--- config.mk ---
export PLATFORM = ihp-sg13g2
export DESIGN_NAME = pokey_key_scanner
export DESIGN_NICKNAME = d
export VERILOG_FILES = /design/src/rtl/pokey_key_scanner_pkg.sv /design/src/rtl/pokey_scan_timer.sv /design/src/rtl/pokey_key_scanner.sv
export SDC_FILE = /design/constraint.sdc
export NUM_CORES = 1
export LEC_CHECK = 0
export ABC_AREA = 1
export BUFFER_PORTS_ARGS = -buffer_cell sg13g2_buf_4
export CAP_MARGIN = 0
export CORE_MARGIN = 22
export CORE_UTILIZATION = 50
export CTS_BUF_LIST = sg13g2_buf_16
export DETAILED_ROUTE_END_ITERATION = 8
export GPL_ROUTABILITY_DRIVEN = 1
export PLACE_DENSITY = 0.75
export SLEW_MARGIN = 10
export SYNTH_ARGS = -nofsm -noshare
export SYNTH_HDL_FRONTEND = slang
export SYNTH_SLANG_ARGS = --single-unit
export TNS_END_PERCENT = 5
--- constraint.sdc ---
create_clock -name o2 -period 1.7 [get_ports o2]
set_input_delay 0.34 -clock o2 [delete_from_list [all_inputs] [get_ports o2]]
set_output_delay 0.34 -clock o2 [all_outputs]
set_load 0.05 [all_outputs]
--- src/rtl/pokey_key_scanner_pkg.sv ---
// Shared POKEY constants: keyboard FSM encoding, KBCODE bit layout and scan timing.
package pokey_key_scanner_pkg;

    localparam int SCAN_DIV_DEF = 114;

    localparam logic [1:0] ST_IDLE     = 2'd0;
    localparam logic [1:0] ST_DEBOUNCE = 2'd1;
    localparam logic [1:0] ST_PRESSED  = 2'd2;

    localparam int CTRL_BIT  = 7;
    localparam int SHIFT_BIT = 6;

    function automatic logic [7:0] pack_kbcode(input logic ctrl, input logic shift,
                                               input logic [5:0] key);
        logic [7:0] code;
        code            = {2'b00, key};
        code[CTRL_BIT]  = ctrl;
        code[SHIFT_BIT] = shift;
        return code;
    endfunction

endpackage

--- src/rtl/pokey_scan_timer.sv ---
// Slot divider and scan index counter; shared by keyboard and pot scanning.
module pokey_scan_timer
    import pokey_key_scanner_pkg::*;
#(
    parameter int DIV   = SCAN_DIV_DEF,
    parameter int IDX_W = 6
) (
    input  logic             clk,
    input  logic             rst,
    input  logic             en,
    output logic             strobe,
    output logic [IDX_W-1:0] idx
);

    localparam int CW = $clog2(DIV);
    localparam logic [CW-1:0] CNT_LAST = CW'(DIV - 1);

    logic [CW-1:0] cnt;

    // Disable wins over the strobe so nothing downstream sees a sample while stopped.
    assign strobe = en && (cnt == CNT_LAST);

    always_ff @(posedge clk or posedge rst) begin
        if (rst) begin
            cnt <= '0;
            idx <= '0;
        end else if (!en) begin
            cnt <= '0;
            idx <= '0;
        end else if (strobe) begin
            cnt <= '0;
            idx <= idx + 1'b1;
        end else begin
            cnt <= cnt + 1'b1;
        end
    end

endmodule

--- src/rtl/pokey_key_scanner.sv ---
// Keyboard matrix scanner: debounces over two frames, latches KBCODE, raises a key IRQ.
module pokey_key_scanner
    import pokey_key_scanner_pkg::*;
#(
    parameter int         SCAN_DIV  = SCAN_DIV_DEF,
    parameter logic [5:0] SHIFT_IDX = 6'h10,
    parameter logic [5:0] CTRL_IDX  = 6'h20
) (
    input  logic       o2,
    input  logic       rst,
    input  logic       scan_en,
    input  logic       kr1_L,
    input  logic       kr2_L,
    output logic [5:0] key_scan_L,
    output logic [7:0] kbcode,
    output logic       keydown,
    output logic       shift_held,
    output logic       kbd_irq
);

    logic [1:0] kr1_sync, kr2_sync;
    logic       kr1_s, kr2_s;
    logic       strobe;
    logic [5:0] idx;
    logic [5:0] cand;
    logic [1:0] state;
    logic       ctrl_lat;

    always_ff @(posedge o2 or posedge rst) begin
        if (rst) begin
            kr1_sync <= 2'b11;
            kr2_sync <= 2'b11;
        end else begin
            kr1_sync <= {kr1_sync[0], kr1_L};
            kr2_sync <= {kr2_sync[0], kr2_L};
        end
    end

    assign kr1_s = kr1_sync[1];
    assign kr2_s = kr2_sync[1];

    pokey_scan_timer #(.DIV(SCAN_DIV), .IDX_W(6)) u_timer (
        .clk    (o2),
        .rst    (rst),
        .en     (scan_en),
        .strobe (strobe),
        .idx    (idx)
    );

    assign key_scan_L = ~idx;

    always_ff @(posedge o2 or posedge rst) begin
        if (rst) begin
            state      <= ST_IDLE;
            cand       <= '0;
            kbcode     <= '0;
            keydown    <= 1'b0;
            shift_held <= 1'b0;
            ctrl_lat   <= 1'b0;
            kbd_irq    <= 1'b0;
        end else if (!scan_en) begin
            // kbcode and ctrl latch are deliberately retained across a scan stop.
            state      <= ST_IDLE;
            keydown    <= 1'b0;
            shift_held <= 1'b0;
            kbd_irq    <= 1'b0;
        end else begin
            kbd_irq <= 1'b0;
            if (strobe) begin
                if (idx == SHIFT_IDX) shift_held <= ~kr2_s;
                if (idx == CTRL_IDX)  ctrl_lat   <= ~kr2_s;
                case (state)
                    ST_IDLE: begin
                        if (!kr1_s) begin
                            cand  <= idx;
                            state <= ST_DEBOUNCE;
                        end
                    end
                    ST_DEBOUNCE: begin
                        if (idx == cand) begin
                            if (!kr1_s) begin
                                state   <= ST_PRESSED;
                                kbcode  <= pack_kbcode(ctrl_lat, shift_held, cand);
                                keydown <= 1'b1;
                                kbd_irq <= 1'b1;
                            end else begin
                                state <= ST_IDLE;
                            end
                        end
                    end
                    ST_PRESSED: begin
                        // Other keys are invisible until the held one is seen released.
                        if (idx == cand && kr1_s) begin
                            state   <= ST_IDLE;
                            keydown <= 1'b0;
                        end
                    end
                    default: state <= ST_IDLE;
                endcase
            end
        end
    end

endmodule
# After elaboration in Yosys (flattened, before gate mapping)
# Index checks and enable logic that the tools add are counted.
[op_classes] addsub=2 n_mul=0 div_mod_pow=0 order_cmp=0 n_eq_ne=13 n_shift=0 muxes=25 bitwise=3 reduce_logical=9
[ops] operator="$mux W7" count=2
[ops] operator="$mux W1" count=13
[ops] operator="$mux W2" count=6
[ops] operator="$mux W6" count=2
[ops] operator="$ne A3 B3 Y1 const B" count=4
[ops] operator="$reduce_and A5 Y1" count=2
[ops] operator="$reduce_and A4 Y1" count=2
[ops] operator="$add A7 B1 Y7 const B" count=1
[ops] operator="$eq A7 B7 Y1 const B" count=1
[ops] operator="$add A6 B1 Y6 const B" count=1
[ops] operator="$eq A6 B5 Y1 const B" count=1
[ops] operator="$eq A6 B6 Y1" count=1
[ops] operator="$eq A6 B6 Y1 const B" count=1
[ops] operator="$not A6 Y6" count=1
[ops] operator="$pmux W2 S3" count=1
[ops] operator="$ne A2 B1 Y1 const B" count=2
[ops] operator="$ne A3 B1 Y1 const B" count=1
[ops] operator="$reduce_and A3 Y1" count=1
[ops] operator="$eq A2 B1 Y1 const B" count=1
[ops] operator="$eq A2 B2 Y1 const B" count=1
[ops] operator="$logic_and A1 B1 Y1" count=2
[ops] operator="$logic_not A2 Y1" count=1
[ops] operator="$not A1 Y1" count=2
[ops] operator="$pmux W1 S2" count=1
[ops] operator="$reduce_and A2 Y1" count=1
[word_totals] register_bits=37 latchBits=0 ramBits=0 rom_bits=0 inputBits=5 output_inout_bits=17 word_cells=63 memories=0

# Depth between registers and ports, before layout
# Gate-level depths: netlist (run 1).
[depth] depth_word=6 mapped_depth=9 mapped_depth_nobuf=8

# By module
# From an unflattened synthesis (run 1), not the netlist that was laid out.
[hier_totals] cells_unflattened=198 hier_area_um2=3180.6
[modules_own_cells] module="pokey_key_scanner" instances=1 cells_per_inst=127 area_per_inst_um2=2037.6 seq_area_each_um2=1175.7
[modules_own_cells] module="pokey_scan_timer" instances=1 cells_per_inst=71 area_per_inst_um2=1143.1 seq_area_each_um2=636.9

# Least setup slack after synthesis (run 1)
# Ideal clock, no wire load.
[synth_path] path_type="input to register" from="input port scan_en" to="register kbcode[1]" setup_time_ps=121 arrival_ps=912 path_slack_ps=667 stages=7 n_path_buf=1 cell_sequence="inv_2 -> nor3_2 -> nand2_2 -> nor2_2 -> nand2_2 -> buf_8 -> mux2_1"
[synth_between] elab_chain_cells=2
[synth_lines] element="start: declaration" line="pokey_key_scanner.sv:11" rtl="input logic scan_en,"
[synth_lines] element="$logic_and A1 B1 Y1" line="pokey_scan_timer.sv:21" rtl="assign strobe = en && (cnt == CNT_LAST);"
[synth_lines] element="$reduce_and A5 Y1 (no source line) (*)"
[synth_lines] element="end signal: assignment" line="pokey_key_scanner.sv:83" rtl="kbcode <= pack_kbcode(ctrl_lat, shift_held, cand);"
[synth_lines] element="end: declaration" line="pokey_key_scanner.sv:15" rtl="output logic [7:0] kbcode,"
# Mark *: on every way between the ends. The rest lies on a longest branch, timed or not.
# A chain may end at the register's enable or synchronous reset.

# Worst setup path in the final report (run 1)
[layout_path] from="input port scan_en" to="register kbcode[4]"
# The elaborated chain is that of the path after synthesis.

==> impl_metrics.env, run 1 <==
export IMPL_powerDensity_nw_per_um2=592
export IMPL_r2r_cells=7
export IMPL_rr_endpoint="kbcode[4]"
export IMPL_clock_sinks=37
export IMPL_ant_nets=0
export IMPL_clkLatencyLatePin_ns=0.16
export IMPL_grt_pass1_wl_um=8540
export IMPL_holdCritPathClass="flip-flop to flip-flop"
export IMPL_synth_cell_types=26
export IMPL_fin_ws_ns=0.513
export IMPL_rsz0062_at_grt="false"
export IMPL_grt_overflow_total=0
export IMPL_syn_inst=182
export IMPL_regArea_um2=1810
export IMPL_ys_seq_area_share_pct=57.3
export IMPL_p_leak_nw=163
export IMPL_cp_end_kind="flip-flop"
export IMPL_placed_area_um2=3490
export IMPL_cp_arrival_ns=1.23
export IMPL_syn_nets=187
export IMPL_cp_start_kind="primary input"
export IMPL_wl_metal2_um=2940
export IMPL_io_pins=22
export IMPL_internal_power_mw=1.99
export IMPL_drv_cap=0
export IMPL_totalWireLength_um=5110
export IMPL_area_growth_pct=23.9
export IMPL_drt_first_pass_iters=4
export IMPL_post_synth_top_count_cell="dfrbpq_1"
export IMPL_p_clk_share_pct=45.6
export IMPL_reg2reg_slack_ns=0.52
export IMPL_post_route_min_period_ns=1.19
export IMPL_pre_cts_ws_ns=0.353
export IMPL_fanout_violations=0
export IMPL_ctsHoldBuffers=0
export IMPL_hold_violations=0
export IMPL_finalMaxSlewViolations=0
export IMPL_relSlewSlack_pct=91.2
export IMPL_path_class="primary input to flip-flop"
export IMPL_num_antenna_cells=0
export IMPL_num_fill_cells=271
export IMPL_path_clk_slew_ns=0.02
export IMPL_drive_above_1_share_pct=19.2
export IMPL_rows=20
export IMPL_power_switching_mw=0.333
export IMPL_run_status="completed"
export IMPL_wire_per_inst_um=22.8
export IMPL_vias_per_cell=5.88
export IMPL_worst_hold_startpoint="kr1_sync[0]"
export IMPL_cts_buffers=9
export IMPL_gp_congestion=0.498
export IMPL_swShare_pct=14.4
export IMPL_synth_top_area_cell="dfrbpq_1"
export IMPL_synth_area_leaders="dfrbpq_1 57%, nand2_1 6.2%, nor2_1 4.4%"
export IMPL_nNetsFinal=228
export IMPL_core_area_um2=5990
export IMPL_synthXorXnorAreaFrac_pct=3.21
export IMPL_cts_setup_buffers=0
export IMPL_die_h_um=124
export IMPL_synth_common_cells="37 x dfrbpq_1, 27 x nand2_1, 21 x inv_1"
export IMPL_grt_pass1_vias=1366
export IMPL_drtIter0Drc=76
export IMPL_muxShareOfSynthArea_pct=3.50
export IMPL_stdcell_area_um2=3920
export IMPL_r2r_start="u_timer.idx[5]"
export IMPL_total_power_mw=2.32
export IMPL_portBuffers=21
export IMPL_ir_drop_uv=3900
export IMPL_synthDominantCellAreaShare_pct=57.3
export IMPL_tap_cells=0
export IMPL_post_route_drc_count=0
export IMPL_cts_path_max_buffers=2
export IMPL_setup_violations=0
export IMPL_hold_worst_slack_ns=0.190
export IMPL_antenna_found_initial=0
export IMPL_clk_root_buffer_cell="buf_16"
export IMPL_fin_tns_setup_ns=0
export IMPL_cts_htree_levels=3
export IMPL_ys_ff_latch=37
export IMPL_synth_comb_area_leader="simple AND/OR/NAND/NOR gates"
export IMPL_fin_skew_ns=0.00521
export IMPL_dr_wl_metal4_um=123
export IMPL_fin_crit_sh_pct=69.8
export IMPL_num_vias=1318
export IMPL_hold_end="kr1_sync[1]"
export IMPL_dieArea_um2=15300
export IMPL_synth_simple_gate_area_share_pct=24.1
export IMPL_yosysWarnings=1
export IMPL_syn_area_per_cell_um2=17.4
export IMPL_grt_max_degree=9
export IMPL_max_freq_mhz=842
export IMPL_worst_pin_slew_ns=0.220
export IMPL_power_frac_comb_pct=2.6
export IMPL_multiInputGateArea_um2=1140
export IMPL_start_util_pct=52.8
export IMPL_synth_area_um2=3160
export IMPL_pwr_share_seq_pct=51.9
export IMPL_required_ns=1.74
export IMPL_dr_wl_metal3_um=2050
export IMPL_die_x_um=124
export IMPL_track_usage_pct=5.04
export IMPL_synth_main_ff_cell="dfrbpq_1"
export IMPL_crit_path_max_fanout=7
export IMPL_cts_resized_gates=0
export IMPL_cts_tree="built"
export IMPL_synth_compound_area_share_pct=5.28
export IMPL_place_hpwl_um=3900
export IMPL_holdPathStages=0
==> logic make-up after synthesis <==
logic type / Yosys count
flops: 37
simple gates: 86
buf+inv: 28
compound gates: 18
mux: 6
xor+xnor: 7
==> final cells by class <==
cell class              instances  share of cell area (%)
clock buffers                   9                    10.4
clock inverters                 3                   0.417
multi-input cells             117                    29.1
flip-flops and latches         37                    46.3
inverters                      24                    3.57
repair buffers                 34                    10.2
==> registers in the layout, indices dropped and copies added, names as in the netlist <==
name / flops
cand: 6
ctrl_lat: 1
kbcode: 8
kbd_irq: 1
keydown: 1
kr1_sync: 2
kr2_sync: 2
shift_held: 1
state: 2
u_timer.cnt: 7
u_timer.idx: 6
==> critical path, stage by stage <==
cell and delay (ns):
buf_4 0.09, inv_2 0.07, nor3_2 0.13, nand2_2 0.10
nor2_2 0.07, nand2_2 0.11, buf_1 0.16, mux2_1 0.16
==> layout by cell type (no fill, tap or decap), drive strengths merged <==
cell type,netlist,routed
o21ai,12,12
nand3b,1,1
nand4,6,6
buf,4,43
mux2,6,6
a21o,1,1
xor2,2,2
a21oi,5,5
nand2b,1,1
inv,24,27
nor2,20,20
nand3,9,9
dfrbpq,37,37
nand2,30,30
and2,3,3
nor3,15,15
nor4,1,1
xnor2,5,5
==> metrics by stage <==
stage / utilization [%] / instances
2_1_floorplan: - / 182
3_3_place_gp: 58.3 / 212
3_5_place_dp: 58.3 / 212
4_1_cts: 65.4 / 224
5_1_grt: 65.4 / 224
6_report: 65.4 / 224
==> per-layer routing <==
metal | part of all wire (%) | vias up | GRT usage [%]
Metal1 | - | 710 | -
Metal2 | 57 | 580 | 13.6
Metal3 | 40 | 28 | 7.40
Metal4 | 2.4 | 0 | 0
Metal5 | 0 | - | 0
==> power by group through the flow <==
stage,Combinational [mW],Clock (mW),Sequential [mW]
final,0.0594,1.06,1.20
after global routing,0.0662,1.10,1.20
after CTS,0.0601,1.08,1.20
after detailed placement,0.0594,0,1.21
after global placement,0.0573,0,1.21
after floorplan,0.0362,0,1.21
==> worst max path at each step <==
stage                   start         to  slack (ns)  cells after the start
3_5_place_dp          scan_en  kbcode[4]        0.35                      8
6_report              scan_en  kbcode[4]        0.51                      8
2_1_floorplan             rst    cand[0]        0.51                      1
4_1_cts        u_timer.cnt[0]    cand[0]        0.52                      5
3_3_place_gp          scan_en  kbcode[4]        0.40                      8
5_1_grt        u_timer.cnt[0]    cand[3]        0.41                      5
Power figures use the tool's default switching activity.
==> run 2: changes to the inputs <==
--- a/config.mk
+++ b/config.mk
@@ -13,7 +13,7 @@
 export CTS_BUF_LIST = sg13g2_buf_16
 export DETAILED_ROUTE_END_ITERATION = 8
 export GPL_ROUTABILITY_DRIVEN = 1
-export PLACE_DENSITY = 0.75
+export PLACE_DENSITY = 0.78
 export SLEW_MARGIN = 10
 export SYNTH_ARGS = -nofsm -noshare
 export SYNTH_HDL_FRONTEND = slang
==> constraint.sdc (replaced) <==
create_clock -name o2 -period 1 [get_ports o2]
set_input_delay 0.2 -clock o2 [delete_from_list [all_inputs] [get_ports o2]]
set_output_delay 0.2 -clock o2 [all_outputs]
set_load 0.05 [all_outputs]
==> impl_metrics.env, run 2 (synthesized netlist as in run 1, its figures left out) <==
export IMPL_required_ns=1.03
export IMPL_area_growth_pct=36.8
export IMPL_rows=20
export IMPL_path_clk_slew_ns=0.02
export IMPL_violations="setup timing"
export IMPL_drtIter0Drc=89
export IMPL_cts_path_max_buffers=2
export IMPL_vias_per_cell=5.53
export IMPL_post_route_min_period_ns=1.02
export IMPL_clock_sinks=37
export IMPL_utilization_pct=72.2
export IMPL_post_route_drc_count=0
export IMPL_wire_per_inst_um=21.2
export IMPL_totalWireLength_um=5600
export IMPL_cp_start_kind="flip-flop"
export IMPL_ir_drop_uv=8110
export IMPL_core_area_um2=5990
export IMPL_setup_violations=5
export IMPL_cp_slowest_stage_delay_ns=0.19
export IMPL_num_antenna_cells=0
export IMPL_final_common_cell="buf_1"
export IMPL_layout_common_cells="39 x buf_1, 34 x dfrbpq_1, 24 x buf_4"
export IMPL_grt_pass1_wl_um=9370
export IMPL_pwr_share_seq_pct=51.4
export IMPL_max_freq_mhz=982
export IMPL_cp_cell_sequence="inv_4 > nor4_2 > nand3_1 > buf_4 > nor3_2 > nor2_1 > nor3_2"
export IMPL_die_x_um=124
export IMPL_nNetsFinal=268
export IMPL_finalMaxSlewViolations=0
export IMPL_drv_cap=0
export IMPL_internal_power_mw=3.40
export IMPL_start_util_pct=52.8
export IMPL_pre_cts_ws_ns=-0.0807
export IMPL_largest_register_ffs=8
export IMPL_top_regs="kbcode: 8 flops, u_timer.cnt: 7 flops"
export IMPL_p_leak_nw=138
export IMPL_stdcell_area_um2=4320
export IMPL_fin_cells=264
export IMPL_hold_worst_slack_ns=0.163
export IMPL_p_clk_share_pct=45.2
export IMPL_tap_cells=0
export IMPL_fin_tns_setup_ns=-0.0417
export IMPL_num_vias=1460
export IMPL_track_usage_pct=5.46
export IMPL_crit_path_max_fanout=4
export IMPL_run_status="finished with violations"
export IMPL_cp_end_kind="flip-flop"
export IMPL_dieArea_um2=15300
export IMPL_path_class="flip-flop to flip-flop"
export IMPL_drt_first_pass_iters=4
export IMPL_gp_congestion=0.511
export IMPL_crit_top_cell="nor3_2"
export IMPL_critPathSlowestCell="dfrbpq_2"
export IMPL_total_power_mw=3.97
export IMPL_power_switching_mw=0.575
export IMPL_swShare_pct=14.5
export IMPL_rsz0062_at_grt="true"
export IMPL_hold_violations=0
export IMPL_holdCritPathClass="primary input to flip-flop"
export IMPL_die_h_um=124
export IMPL_fanout_violations=0
export IMPL_fin_skew_ns=0.00424
export IMPL_worst_pin_slew_ns=0.226
export IMPL_drive_above_1_share_pct=26.9
export IMPL_place_hpwl_um=4450
export IMPL_grt_max_degree=9
export IMPL_cp_arrival_ns=1.05
export IMPL_regMostFlops="kbcode"
export IMPL_clk_root_buffer_cell="buf_16"
export IMPL_ant_nets=0
export IMPL_clkLatencyLatePin_ns=0.16
export IMPL_fin_ws_ns=-0.0185
export IMPL_relSlewSlack_pct=91.0
export IMPL_dp_cells=247
export IMPL_cts_htree_levels=3
export IMPL_grt_overflow_total=0
export IMPL_io_pins=22
export IMPL_grt_pass1_vias=1504
export IMPL_powerDensity_nw_per_um2=919
export IMPL_fin_crit_sh_pct=102
export IMPL_cts_tree="built"
export IMPL_ctsHoldBuffers=0
export IMPL_cts_buffers=9
export IMPL_power_frac_comb_pct=3.4
export IMPL_placed_area_um2=3800
export IMPL_portBuffers=21
export IMPL_antenna_found_initial=0
## run 2: routing by layer
layer   share of wire (%)  vias to the layer above  wire length [um]  track usage (%)
Metal3                 39                       35              2200             7.44
Metal2                 58                      638              3230             15.4
Metal4                3.1                        0               173           0.0914
Metal1                  -                      787                 -                -
Metal5                  0                        -                 0                0
## run 2: power groups by stage
stage	sequential [mW]	clock, mW	combinational (mW)
4_1_cts	2.04	1.82	0.132
6_report	2.04	1.80	0.133
3_3_place_gp	2.05	0	0.121
2_1_floorplan	2.06	0	0.0616
5_1_grt	2.04	1.88	0.145
3_5_place_dp	2.06	0	0.128
## run 2: path summary, 6_finish.rpt
path | from | endpoint | slack [ns] | cells past startpoint
worst min register to register | kr2_sync[0] | kr2_sync[1] | 0.19 | 0
worst max register to register | u_timer.cnt[0] | u_timer.idx[3] | -0.02 | 7
max in group asynchronous | rst | kbcode[3] | 0.39 | 3
min in group asynchronous | rst | u_timer.cnt[4] | 0.31 | 2
worst max-delay path | u_timer.cnt[0] | u_timer.idx[3] | -0.02 | 7
worst min-delay path | kr2_L | kr2_sync[0] | 0.16 | 2
## run 2: critical path, delay by kind of cell (launching register included)
family,cells,cell delay (ns)
buffers and inverters,2,0.14
DFF,1,0.19
and+or+nand+nor,5,0.58
## run 2: what timing repair did
item | CTS | global route
hold endpoints to repair | 0 | 0
pin swaps | 5 | 8
gates resized for setup | 5 | 14
endpoints found under the setup margin | 12 | 29
setup buffers | 4 | 1
## run 2: final cells by class
cell class | count | area (um^2)
Timing Repair Buffer | 74 | 760
Clock buffer | 9 | 408
Multi-Input combinational cell | 117 | 1180
Sequential cell | 37 | 1820
Fill cell | 274 | 1660
Clock inverter | 3 | 16.3
Inverter | 24 | 142
==> run 3: changes to the inputs <==
--- a/config.mk
+++ b/config.mk
@@ -6,8 +6,9 @@
 export NUM_CORES = 1
 export LEC_CHECK = 0
 export ABC_AREA = 1
-export BUFFER_PORTS_ARGS = -buffer_cell sg13g2_buf_4
+export BUFFER_PORTS_ARGS = -buffer_cell sg13g2_buf_2
 export CAP_MARGIN = 0
+export CORE_ASPECT_RATIO = 0.7
 export CORE_MARGIN = 22
 export CORE_UTILIZATION = 50
 export CTS_BUF_LIST = sg13g2_buf_16
==> impl_metrics.env, run 3 (synthesized netlist as in run 1, its figures left out) <==
export IMPL_fin_tns_setup_ns=-0.0766
export IMPL_portBuffers=21
export IMPL_r2r_cells=7
export IMPL_violations="setup timing"
export IMPL_fin_ws_ns=-0.0238
export IMPL_num_vias=1419
export IMPL_worst_pin_slew_ns=0.193
export IMPL_die_h_um=111
export IMPL_finalMaxSlewViolations=0
export IMPL_clk_root_buffer_cell="buf_16"
export IMPL_vias_per_cell=5.46
export IMPL_cts_buffers=9
export IMPL_drtIter0Drc=84
export IMPL_dieArea_um2=15400
export IMPL_ant_nets=0
export IMPL_place_hpwl_um=4110
export IMPL_area_growth_pct=33.2
export IMPL_grt_pass1_vias=1515
export IMPL_critPathLaunch="u_timer.cnt[0]"
export IMPL_die_x_um=139
export IMPL_cp_end_kind="flip-flop"
export IMPL_utilization_pct=69.3
export IMPL_layout_common_cells="38 x buf_1, 30 x dfrbpq_1, 26 x buf_2"
export IMPL_reg2reg_slack_ns=-0.02
export IMPL_rr_endpoint="kbcode[4]"
export IMPL_rsz0062_at_grt="true"
export IMPL_cts_htree_levels=3
export IMPL_holdCritPathClass="primary input to flip-flop"
export IMPL_fin_crit_sh_pct=102
export IMPL_grt_overflow_total=0
export IMPL_num_fill_cells=276
export IMPL_tap_cells=0
export IMPL_drt_first_pass_iters=4
export IMPL_totalWireLength_um=5600
export IMPL_ir_drop_uv=7270
export IMPL_crit_path_max_fanout=5
export IMPL_num_antenna_cells=0
export IMPL_wire_per_inst_um=21.5
export IMPL_io_pins=22
export IMPL_gp_congestion=0.510
export IMPL_fin_cells=260
export IMPL_fin_skew_ns=0.00458
export IMPL_setup_violations=7
export IMPL_fanout_violations=0
export IMPL_path_clk_slew_ns=0.02
export IMPL_run_status="finished with violations"
export IMPL_critical_path_endpoint="kbcode[4]"
export IMPL_required_ns=1.04
export IMPL_start_util_pct=52.0
export IMPL_powerDensity_nw_per_um2=943
export IMPL_placed_area_um2=3670
export IMPL_post_route_min_period_ns=1.02
export IMPL_cts_tree="built"
export IMPL_dp_cells=245
export IMPL_path_class="flip-flop to flip-flop"
export IMPL_core_area_um2=6080
export IMPL_drive_above_1_share_pct=28.1
export IMPL_clkLatencyLatePin_ns=0.16
export IMPL_regMostFlops="kbcode"
export IMPL_hold_violations=0
export IMPL_clock_sinks=37
export IMPL_grt_pass1_wl_um=9110
export IMPL_post_route_drc_count=0
export IMPL_rows=17
export IMPL_cts_path_max_buffers=2
export IMPL_top_regs="kbcode: 8 flops, u_timer.cnt: 7 flops"
export IMPL_worst_hold_startpoint="kr2_L"
export IMPL_relSlewSlack_pct=92.3
export IMPL_cp_start_kind="flip-flop"
export IMPL_largest_register_ffs=8
export IMPL_final_common_cell="buf_1"
export IMPL_track_usage_pct=5.42
export IMPL_total_power_mw=3.97
export IMPL_p_leak_nw=150
export IMPL_grt_max_degree=9
export IMPL_cp_arrival_ns=1.06
export IMPL_max_freq_mhz=977
export IMPL_antenna_found_initial=0
export IMPL_drv_cap=0
export IMPL_r2r_start="u_timer.cnt[0]"
export IMPL_nNetsFinal=264
export IMPL_stdcell_area_um2=4210
-- run 3: power by group --
group | switching (mW) | total (mW) | internal [mW]
sequential | 0.0157 | 2.05 | 2.03
clock | 0.493 | 1.81 | 1.31
combinational | 0.0735 | 0.119 | 0.0459
-- run 3: worst min path at each step --
| stage | to | slack (ns) | depth (start not counted) |
|---|---|---|---|
| floorplan | kr1_sync[1] | 0.18 | 0 |
| global placement | kr2_sync[1] | 0.18 | 0 |
| detailed placement | kr2_sync[1] | 0.19 | 0 |
| CTS | kr2_sync[0] | 0.13 | 2 |
| global route | kr2_sync[0] | 0.12 | 2 |
| finish | kr2_sync[0] | 0.14 | 2 |
-- run 3: area by class of cell --
| cell class | count | area, um^2 | share of cell area, % |
|---|---|---|---|
| Clock buffer | 9 | 408 | 9.69 |
| Inverter | 24 | 143 | 3.40 |
| Sequential cell | 37 | 1830 | 43.3 |
| Multi-Input combinational cell | 117 | 1180 | 28.1 |
| Clock inverter | 3 | 16.3 | 0.388 |
| Timing Repair Buffer | 70 | 635 | 15.1 |
-- run 3: stage by stage --
| stage | hold slack [ns] | worst slack [ns] |
|---|---|---|
| after floorplan | 0.184 | -0.00728 |
| after global placement | 0.184 | -0.00540 |
| after detailed placement | 0.186 | -0.0481 |
| after CTS | 0.129 | -0.0184 |
| after global routing | 0.121 | -0.0877 |
| final | 0.145 | -0.0238 |
-- run 3: worst max-delay path, stage by stage, from the launching register on --
cell,delay [ns]
dfrbpq_2,0.20
inv_4,0.03
nor4_2,0.15
nand2_2,0.11
nor2_2,0.08
nand2_2,0.09
buf_8,0.10
mux2_1,0.14
-- run 3: timing repair --
action / 4_1_cts / 5_1_grt
setup endpoints to repair: 10 / 29
hold buffers: 0 / 0
pin swaps: 5 / 10
setup buffers: 3 / 0
resized for setup: 11 / 14
-- run 3: layer usage --
metal   global-route usage, %  wire (um)
Metal5                      0          0
Metal4                      0         64
Metal3                   8.71       2420
Metal2                   13.6       3110
